<file path="config.mk">
export PLATFORM = ihp-sg13g2
export DESIGN_NAME = traffic_light_ctrl
export DESIGN_NICKNAME = d
export VERILOG_FILES = /design/src/rtl/traffic_light_ctrl.sv
export SDC_FILE = /design/constraint.sdc
export NUM_CORES = 1
export LEC_CHECK = 0
export BUFFER_PORTS_ARGS = -buffer_cell sg13g2_buf_2
export CAP_MARGIN = 0
export CORE_UTILIZATION = 40
export CTS_BUF_LIST = sg13g2_buf_4
export DETAILED_ROUTE_END_ITERATION = 16
export HOLD_SLACK_MARGIN = 0.02
export SLEW_MARGIN = 5
export SYNTH_ARGS = -nofsm -noshare
export SYNTH_HDL_FRONTEND = slang
export SYNTH_SLANG_ARGS = --single-unit
</file>
<file path="constraint.sdc">
create_clock -name clk -period 4.72 [get_ports clk]
set_input_delay 0.472 -clock clk [delete_from_list [all_inputs] [get_ports clk]]
set_output_delay 0.472 -clock clk [all_outputs]
set_load 0.05 [all_outputs]
</file>
<file path="src/rtl/traffic_light_ctrl.sv">
// Two-road traffic light controller driven by a qualified tick, with a latched
// side-road request, bounded side-green extension and a flashing night mode.
module traffic_light_ctrl #(
    parameter int T_MAIN_G     = 5,
    parameter int T_SIDE_G     = 5,
    parameter int T_Y          = 3,
    parameter int T_AR         = 1,
    parameter int SIDE_EXT_MAX = 2
) (
    input  logic       clk,
    input  logic       rst,
    input  logic       tick,
    input  logic       en,
    input  logic       car,
    input  logic       flash,
    output logic [2:0] main_light,
    output logic [2:0] side_light,
    output logic [7:0] main_bcd,
    output logic [7:0] side_bcd,
    output logic [2:0] state_out
);

    typedef enum logic [2:0] {
        IDLE   = 3'd0,
        MAIN_G = 3'd1,
        MAIN_Y = 3'd2,
        AR_MS  = 3'd3,
        SIDE_G = 3'd4,
        SIDE_Y = 3'd5,
        AR_SM  = 3'd6,
        FLASH  = 3'd7
    } state_t;

    localparam logic [3:0] EXT_MAX = 4'(SIDE_EXT_MAX);

    state_t     r_state, w_state_nxt;
    logic [6:0] r_cnt, w_cnt_nxt;
    logic [3:0] r_ext_cnt, w_ext_nxt;
    logic       r_car_req, w_car_req_nxt;
    logic       r_flash_ph, w_flash_ph_nxt;
    logic       w_qtick;
    logic       w_req;

    function automatic logic [6:0] phase_len(input state_t s);
        case (s)
            MAIN_G:         return 7'(T_MAIN_G);
            MAIN_Y, SIDE_Y: return 7'(T_Y);
            AR_MS, AR_SM:   return 7'(T_AR);
            SIDE_G:         return 7'(T_SIDE_G);
            default:        return 7'd0;
        endcase
    endfunction

    function automatic logic [2:0] main_lamp(input state_t s, input logic ph);
        case (s)
            IDLE, MAIN_G: return 3'b001;
            MAIN_Y:       return 3'b010;
            FLASH:        return ph ? 3'b010 : 3'b000;
            default:      return 3'b100;
        endcase
    endfunction

    function automatic logic [2:0] side_lamp(input state_t s, input logic ph);
        case (s)
            SIDE_G:  return 3'b001;
            SIDE_Y:  return 3'b010;
            FLASH:   return ph ? 3'b010 : 3'b000;
            default: return 3'b100;
        endcase
    endfunction

    function automatic logic [7:0] countdown(input state_t s, input logic [6:0] c);
        case (s)
            IDLE:    return 8'h99;
            FLASH:   return 8'hFF;
            default: return {4'(c / 7'd10), 4'(c % 7'd10)};
        endcase
    endfunction

    assign w_qtick = tick & en;
    // A car seen on this very edge already counts as a pending request.
    assign w_req   = r_car_req | car;

    always_comb begin
        w_state_nxt    = r_state;
        w_cnt_nxt      = r_cnt;
        w_ext_nxt      = r_ext_cnt;
        w_flash_ph_nxt = r_flash_ph;
        if (w_qtick) begin
            if (r_state != FLASH && flash) begin
                w_state_nxt    = FLASH;
                w_flash_ph_nxt = 1'b0;
                w_cnt_nxt      = 7'd0;
            end else if (r_state == FLASH) begin
                if (!flash) begin
                    w_state_nxt = AR_SM;
                    w_cnt_nxt   = phase_len(AR_SM);
                end else begin
                    w_flash_ph_nxt = ~r_flash_ph;
                end
            end else if (r_state == IDLE) begin
                if (w_req) begin
                    w_state_nxt = MAIN_G;
                    w_cnt_nxt   = phase_len(MAIN_G);
                end
            end else if (r_cnt > 7'd1) begin
                w_cnt_nxt = r_cnt - 7'd1;
            end else begin
                case (r_state)
                    MAIN_G: w_state_nxt = MAIN_Y;
                    MAIN_Y: w_state_nxt = AR_MS;
                    AR_MS: begin
                        w_state_nxt = SIDE_G;
                        w_ext_nxt   = 4'd0;
                    end
                    SIDE_G: w_state_nxt = SIDE_Y;
                    SIDE_Y: begin
                        if (w_req && r_ext_cnt < EXT_MAX) begin
                            w_state_nxt = SIDE_G;
                            w_ext_nxt   = r_ext_cnt + 4'd1;
                        end else begin
                            w_state_nxt = AR_SM;
                        end
                    end
                    AR_SM:   w_state_nxt = IDLE;
                    default: w_state_nxt = r_state;
                endcase
                w_cnt_nxt = phase_len(w_state_nxt);
            end
        end
        w_car_req_nxt = car | (r_car_req & ~(w_state_nxt == SIDE_G && r_state != SIDE_G));
    end

    always_ff @(posedge clk or negedge rst) begin
        if (!rst) begin
            r_state    <= IDLE;
            r_cnt      <= 7'd0;
            r_ext_cnt  <= 4'd0;
            r_car_req  <= 1'b0;
            r_flash_ph <= 1'b0;
            main_light <= 3'b001;
            side_light <= 3'b100;
            main_bcd   <= 8'h99;
            side_bcd   <= 8'h99;
        end else begin
            r_state    <= w_state_nxt;
            r_cnt      <= w_cnt_nxt;
            r_ext_cnt  <= w_ext_nxt;
            r_car_req  <= w_car_req_nxt;
            r_flash_ph <= w_flash_ph_nxt;
            main_light <= main_lamp(w_state_nxt, w_flash_ph_nxt);
            side_light <= side_lamp(w_state_nxt, w_flash_ph_nxt);
            main_bcd   <= countdown(w_state_nxt, w_cnt_nxt);
            side_bcd   <= countdown(w_state_nxt, w_cnt_nxt);
        end
    end

    assign state_out = r_state;

endmodule

</file>
==> out/metrics.csv, run 1 <==
stage,metric,value,unit
route,Metal2 Wirelength,4968,um
floorplanning,Die Ht,139.0,um
timing,RSZ-0062 raised after global routing,no,
clock_network,worst-skew pair later-pin latency,210,ps
logic_synthesis,"Seq/Total Area, Yosys",33.98,%
clock_network,TritonCTS Buffers,9,
clock_network,Max clock buf depth,2,
clock_network,postcts setup bufs,0,
floorplanning,die width,139.0,um
logic_synthesis,Cells after Synth,323,
critical_path,crit path launch type,register,
logic_synthesis,Post-synth top flop,dfrbpq_1,
timing,Worst Clk Skew,4.349,ps
route,wire per inst,25.22,um
critical_path,CP required,4790,ps
global_route,vias in the first global route,2404,
clock_network,CTS tree,done,
route,uppermost routed layer,Metal4,
critical_path,r2r endpoint,side_bcd[1]$_DFF_PN0_,
critical_path,CP endpoint kind,register,
route,DRC errors left,0,
layout,Antenna Cells,0,
timing,pins over their fanout limit,0,
logic_synthesis,mean cell area of the mapped netlist,13.39,um2
power_and_ir_drop,Static Leakage,387.8,nW
floorplanning,row count,27,
critical_path,CP Class,register to register,
route,initial DRC count,228,
critical_path,r2r setup slk,2480,ps
route,Final ANT Viol Nets,0,
route,vias per cell,6.831,
timing,Final Critical Period,2236,ps
route,final wirelength,9130,um
layout,fillcell total,669,
floorplanning,full die area,19320,um2
logic_synthesis,Yosys reg bits,30,
placed_design,Final GP Congestion,0.4556,
worst_hold_path,hold path start,r_ext_cnt[3]$_DFFE_PN0P_,
job,max cap viols,0,
clock_network,Worst-path clk slew,40,ps
timing,Max Clock Freq,447.2,MHz
floorplanning,# IOs,31,
clock_network,hold buffer count at cts,0,
timing,relative slew slack,85.41,%
logic_synthesis,Yosys top cell area share,33.98,%
global_route,global-route wire length before repair,14820,um
power_and_ir_drop,pwr/cell area,286.6,nW/um2
route,Vias,2473,
floorplanning,Core Area,10580,um2
layout,most frequent cells in the layout,"buf_2, dfrbpq_1, o21ai_1, a21oi_1",
outcome,outcome,finished clean,
critical_path,Reg2Reg Launch Point,state_out[1]$_DFF_PN0_,
layout,Post-layout nets,368,
route,Metal3 WL post-DR,3720,um
layout,area grow syn2layout,7.215,%
timing,Least-Margin Pin Slew,365.8,ps
logic_synthesis,ranking of synthesized cells by area,"dfrbpq_1, a21oi_1, o21ai_1",
critical_path,Critical Path Source,state_out[1]$_DFF_PN0_,
clock_network,clk sinks,30,
worst_hold_path,worst hold endpoint,r_ext_cnt[3]$_DFFE_PN0P_,
logic_synthesis,Synth area leader,dfrbpq_1,
logic_synthesis,synthesized cell area,4326,um2
route,Pre-antenna DRT Iters,4,
placed_design,Detailed Place HPWL,7208,um
timing,Fin Setup TNS,0,ps
floorplanning,initial core utilization,40.88,%
layout,share of layout cells above drive strength 1,14.92,%
timing,# setup viols final,0,
power_and_ir_drop,Max VDD drop,0.002409,V
worst_hold_path,worst min path class,register to register,
critical_path,CP max FO,8,
global_route,all-layer global routing usage,6.673,%
clock_network,CTS resizes,0,
logic_synthesis,Unique masters post-synth,35,
timing,final period utilization,47.38,%
global_route,antenna violations before repair,0,
critical_path,Worst Path Arrival,2310,ps
critical_path,reg2reg path depth,11,
placed_design,PortBufs,30,
timing,Slew Limit Fails,0,
floorplanning,tap cells,0,
timing,final hold slack,291.6,ps
clock_network,Root Buffer,buf_4,
global_route,largest net degree at the start of global routing,9,
timing,Final Hold Fails,0,
global_route,overflow left after global routing,0,
logic_synthesis,syn nets,329,
clock_network,H-tree depth,3,
logic_synthesis,yosys warns,1,
route,Metal4 routed WL,441,um
worst_hold_path,hold-critical path depth,2,
==> flip-flops by register name, summed over array words and instances, names as in the netlist <==
name and count:
main_light 3, r_car_req 1, r_cnt 7, r_ext_cnt 4, r_flash_ph 1, side_bcd 8
side_light 3, state_out 3
==> worst max-delay path, stage by stage (launching register included) <==
cell and delay (ps):
dfrbpq_1 230, buf_1 160, nor3_2 240, mux2_1 230
a21o_1 130, a22oi_1 260, inv_2 160, buf_1 180
nand3_1 70, a21oi_1 80, or4_1 210, a221oi_1 140
==> worst max-delay path by stage <==
stage	depth (start not counted)	slack, ps	end
2_1_floorplan	10	2880	side_bcd[2]$_DFF_PN0_
3_3_place_gp	11	2440	side_bcd[1]$_DFF_PN0_
3_5_place_dp	11	2440	side_bcd[4]$_DFF_PN1_
4_1_cts	11	2560	side_bcd[1]$_DFF_PN0_
5_1_grt	11	2410	side_bcd[1]$_DFF_PN0_
6_report	11	2480	side_bcd[1]$_DFF_PN0_
==> cell type report <==
type	instances	area (um2)	share of cell area [%]
inverters	28	163.3	3.521
clock buffers	9	130.6	2.817
flip-flops and latches	30	1470	31.69
repair buffers	57	468.1	10.09
clock inverters	2	10.89	0.2347
multi-input cells	236	2395	51.64
==> logic make-up (layout without fill, tap and decap cells) <==
| group | Yosys count | in the layout | synth area share [%] |
|---|---|---|---|
| buf+inv | 57 | 96 | 10.66 |
| simple gates | 140 | 140 | 31.04 |
| mux | 3 | 3 | 1.258 |
| compound gates | 89 | 89 | 21.72 |
| xor+xnor | 4 | 4 | 1.342 |
| flops | 30 | 30 | 33.98 |
==> per-stage QoR <==
| stage | total power (W) | area (um2) | cells | setup WS [ps] | util [%] |
|---|---|---|---|---|---|
| detailed placement | 0.001195 | 4496 | 351 | 2441 | 42.49 |
| global placement | 0.001196 | 4496 | 351 | 2436 | 42.49 |
| CTS | 0.001329 | 4638 | 362 | 2556 | 43.83 |
| floorplan | 0.001038 | 4326 | 323 | 2881 | - |
| finish | 0.001329 | 4638 | 362 | 2484 | 43.83 |
| global route | 0.001412 | 4638 | 362 | 2406 | 43.83 |
==> synth_stat cells (2+ instances only) <==
cell type  number
inv_2           3
a21oi_1        29
o21ai_1        29
nor3_2          4
or4_1           6
nor2_1         27
and3_1          6
a21oi_2         2
inv_1          24
and2_1          7
nand2_1        23
a22oi_1         8
mux2_1          3
buf_4           6
buf_1          15
nand4_1         6
or2_1           6
buf_2           6
nand2b_2        2
a221oi_1       16
nor4_1         15
a21o_1          4
dfrbpq_1       30
nor2b_1         2
or3_1           5
nor3_1          8
xnor2_1         4
nand3_1        12
nand2b_1        7
nand2_2         2
buf_8           2
==> layer usage <==
| layer | GRT usage (%) | vias up |
|---|---|---|
| Metal5 | 0 | - |
| Metal4 | 0.1447 | 0 |
| Metal3 | 9.480 | 96 |
| Metal2 | 18.19 | 1126 |
| Metal1 | - | 1251 |
==> where the power goes <==
part | switching, W | internal [W] | total [W]
sequential | 0.0000377 | 0.000474 | 0.000511
combinational | 0.000474 | 0.000214 | 0.000688
clock | 0.0000588 | 0.0000708 | 0.000130
(Power assumes the default switching activity.)
==> run 2, diff against run 1 <==
--- a/config.mk
+++ b/config.mk
@@ -5,6 +5,7 @@
 export SDC_FILE = /design/constraint.sdc
 export NUM_CORES = 1
 export LEC_CHECK = 0
+export ABC_AREA = 1
 export BUFFER_PORTS_ARGS = -buffer_cell sg13g2_buf_2
 export CAP_MARGIN = 0
 export CORE_UTILIZATION = 40
==> constraint.sdc (replaced) <==
create_clock -name clk -period 1.8 [get_ports clk]
set_input_delay 0.18 -clock clk [delete_from_list [all_inputs] [get_ports clk]]
set_output_delay 0.18 -clock clk [all_outputs]
set_load 0.05 [all_outputs]
==> run 2 against run 1 <==
  * The flow now finishes with violations (negative setup slack)
  * Fmax is 13% higher
  * Clock power grew to 2.8 times the previous value
  * Utilization is 12 points higher
  * Die area is 19% lower
  * Area after synthesis is 26% lower
  * Synthesized cell count is 25% lower
  * Cell count is 1.4% higher
  * Global-route usage is 0.47 points lower
  * Worst hold slack worse by 150 ps
  * Register-to-register slack worse by 2700 ps
  * Power grew to 3.1 times the previous value
  * Largest cell class unchanged
  * Largest power group unchanged
==> out/metrics.csv, run 2 <==
stage,metric,value,unit
outcome,outcome,"finished, violations left",
outcome,failing checks,negative setup slack,
clock_network,Worst-path clk slew,40,ps
critical_path,CP Class,register to register,
layout,largest registers,"side_bcd (8), r_cnt (7), r_ext_cnt (4)",
global_route,overflow left after global routing,0,
critical_path,Reg2Reg Launch Point,state_out[1]$_DFF_PN0_,
logic_synthesis,Synth area leader,dfrbpq_1,
floorplanning,die width,124.8,um
route,final wirelength,6558,um
power_and_ir_drop,pwr/cell area,965.2,nW/um2
critical_path,CP dominant cell by count,nand2_2,
route,DRC errors left,0,
logic_synthesis,"Seq/Total Area, Yosys",45.61,%
timing,Final Critical Period,1976,ps
logic_synthesis,Unique masters post-synth,24,
logic_synthesis,yosys warns,1,
floorplanning,Die Ht,124.8,um
route,wire per inst,17.87,um
timing,Max Clock Freq,506.0,MHz
clock_network,Max clock buf depth,2,
timing,Fin Setup TNS,-606.8,ps
timing,Slew Limit Fails,0,
logic_synthesis,Cells after Synth,242,
critical_path,crit-path cells,nor2_2 -> nand2_2 -> buf_4 -> nand3_1 -> nand2_1 -> nand2_2 -> nand2_2 -> a21oi_2 -> nand3_1 -> nand3_1 -> buf_1 -> inv_1 -> a22oi_1 -> nand2_2 -> nand2_2 -> nand3_1 -> nand2_1 -> nand2_2 -> xnor2_1 -> o21ai_1,
power_and_ir_drop,Static Leakage,235.4,nW
global_route,all-layer global routing usage,6.206,%
floorplanning,initial core utilization,41.51,%
logic_synthesis,Post-synth top cells,"nand2_1, inv_1, dfrbpq_1",
floorplanning,full die area,15560,um2
layout,fillcell total,465,
critical_path,Critical Path Source,state_out[1]$_DFF_PN0_,
job,max cap viols,0,
global_route,largest net degree at the start of global routing,9,
critical_path,Critical Path End,side_bcd[1]$_DFF_PN0_,
critical_path,CP endpoint kind,register,
critical_path,CP max FO,4,
floorplanning,row count,23,
logic_synthesis,ranking of synthesized cells by area,"dfrbpq_1, nand2_1, inv_1",
critical_path,reg2reg path depth,20,
critical_path,Worst path depth,20,
logic_synthesis,syn nets,248,
logic_synthesis,synthesized cell area,3222,um2
layout,Final Util,55.54,%
timing,Final Hold Fails,0,
timing,relative slew slack,90.66,%
layout,area grow syn2layout,33.78,%
clock_network,CTS tree,done,
placed_design,placed insts,344,
floorplanning,tap cells,0,
clock_network,Root Buffer,buf_4,
logic_synthesis,Yosys reg bits,30,
global_route,vias in the first global route,1881,
timing,RSZ-0062 raised after global routing,yes,
critical_path,Worst Path Arrival,2070,ps
placed_design,Detailed Place HPWL,5263,um
route,Vias,1846,
placed_design,PortBufs,30,
power_and_ir_drop,Max VDD drop,0.008478,V
global_route,global-route wire length before repair,10720,um
critical_path,CP required,1890,ps
critical_path,crit path launch type,register,
route,vias per cell,5.030,
placed_design,pre-CTS WS,-149.8,ps
logic_synthesis,mean cell area of the mapped netlist,13.32,um2
logic_synthesis,most common cell in the netlist,nand2_1,
layout,most frequent cells in the layout,"buf_1, inv_1, nand2_1",
route,Metal4 routed WL,213,um
critical_path,Slowest cell on crit path,dfrbpq_2,
layout,max reg flops,8,
global_route,antenna violations before repair,0,
layout,Antenna Cells,0,
layout,share of layout cells above drive strength 1,23.98,%
layout,Layout Cells excl Fill,367,
clock_network,H-tree depth,3,
timing,Least-Margin Pin Slew,234.3,ps
timing,# setup viols final,4,
placed_design,Final GP Congestion,0.4770,
critical_path,r2r setup slk,-180,ps
floorplanning,Core Area,7762,um2
route,initial DRC count,77,
route,Metal2 Wirelength,3739,um
route,Pre-antenna DRT Iters,4,
critical_path,Top delay family on crit path,simple AND/OR/NAND/NOR gates,
logic_synthesis,Yosys top cell area share,45.61,%
floorplanning,# IOs,31,
route,Metal3 WL post-DR,2603,um
clock_network,TritonCTS Buffers,9,
layout,Biggest register,side_bcd,
logic_synthesis,Post-synth top flop,dfrbpq_1,
timing,"Worst Setup Slack, final",-176.1,ps
route,Final ANT Viol Nets,0,
timing,final period utilization,109.8,%
layout,Post-layout nets,368,
critical_path,CP peak stage delay,210,ps
critical_path,r2r endpoint,side_bcd[1]$_DFF_PN0_,
timing,Worst Clk Skew,7.216,ps
layout,"commonest non-fill, non-tap cell in the layout",buf_1,
timing,pins over their fanout limit,0,
worst_hold_path,worst min path class,input port to register,
clock_network,worst-skew pair later-pin latency,220,ps
clock_network,clk sinks,30,
critical_path,WP buf/inv,3,
[run 2: cell types whose count changed after synthesis, sizes merged, moves of 14 or more]
cell,delta
o21ai,-15
nor4,-14
inv,+15
nand2,+28
buf,-21
a221oi,-16
[run 2: worst min path at each step]
stage                                   from                       end  cells after the start
finish                                   car       r_car_req$_DFF_PN0_                      3
global route                             car       r_car_req$_DFF_PN0_                      3
CTS                                      car       r_car_req$_DFF_PN0_                      3
detailed placement  r_ext_cnt[2]$_DFFE_PN0P_  r_ext_cnt[2]$_DFFE_PN0P_                      1
global placement    r_ext_cnt[2]$_DFFE_PN0P_  r_ext_cnt[2]$_DFFE_PN0P_                      1
floorplan           r_ext_cnt[3]$_DFFE_PN0P_  r_ext_cnt[3]$_DFFE_PN0P_                      1
[run 2: kinds of logic after synthesis]
family,after synthesis,synth area share [%]
buffers and inverters,51,9.629
flip-flops,30,45.61
XOR/XNOR,1,0.4505
AND/OR/NAND/NOR,117,31.36
AO/OA/AOI/OAI,43,12.95
[run 2: metrics by stage]
stage | power [W] | instance area [um2] | hold WS [ps]
6_report | 0.004161 | 4311 | 145.4
3_5_place_dp | 0.003675 | 4039 | 268.6
5_1_grt | 0.004477 | 4311 | 118.8
4_1_cts | 0.004075 | 4228 | 131.9
3_3_place_gp | 0.003649 | 4039 | 266.2
2_1_floorplan | 0.002904 | 3235 | 256.8
[run 2: layout make-up]
cell class | count | area (um2) | area share (%)
Multi-Input combinational cell | 161 | 1501 | 34.81
Inverter | 43 | 252.2 | 5.850
Sequential cell | 30 | 1475 | 34.22
Clock buffer | 9 | 130.6 | 3.030
Timing Repair Buffer | 117 | 914.5 | 21.21
Clock inverter | 7 | 38.10 | 0.8838
[run 2: per-layer routing]
metal   share of wire, %  GRT usage (%)
Metal5             0.015              0
Metal4               3.2         0.2147
Metal2                57          16.78
Metal3                40          8.889
[run 2: report_power, final]
| part | switching [W] | internal (W) |
|---|---|---|
| clock | 0.000172 | 0.000194 |
| sequential | 0.0000883 | 0.00132 |
| combinational | 0.00153 | 0.000863 |
[run 2: tightest hold or removal path, stage by stage]
cell,delay [ps]
buf_2,60
inv_1,30
a21oi_1,60
[run 2: what timing repair did]
action                                 CTS  global route
pin swaps                                1             9
resized for setup                        1            11
endpoints found under the hold margin    0             0
hold buffers                             0             0
setup buffers                            2             5
setup endpoints to repair                4            10
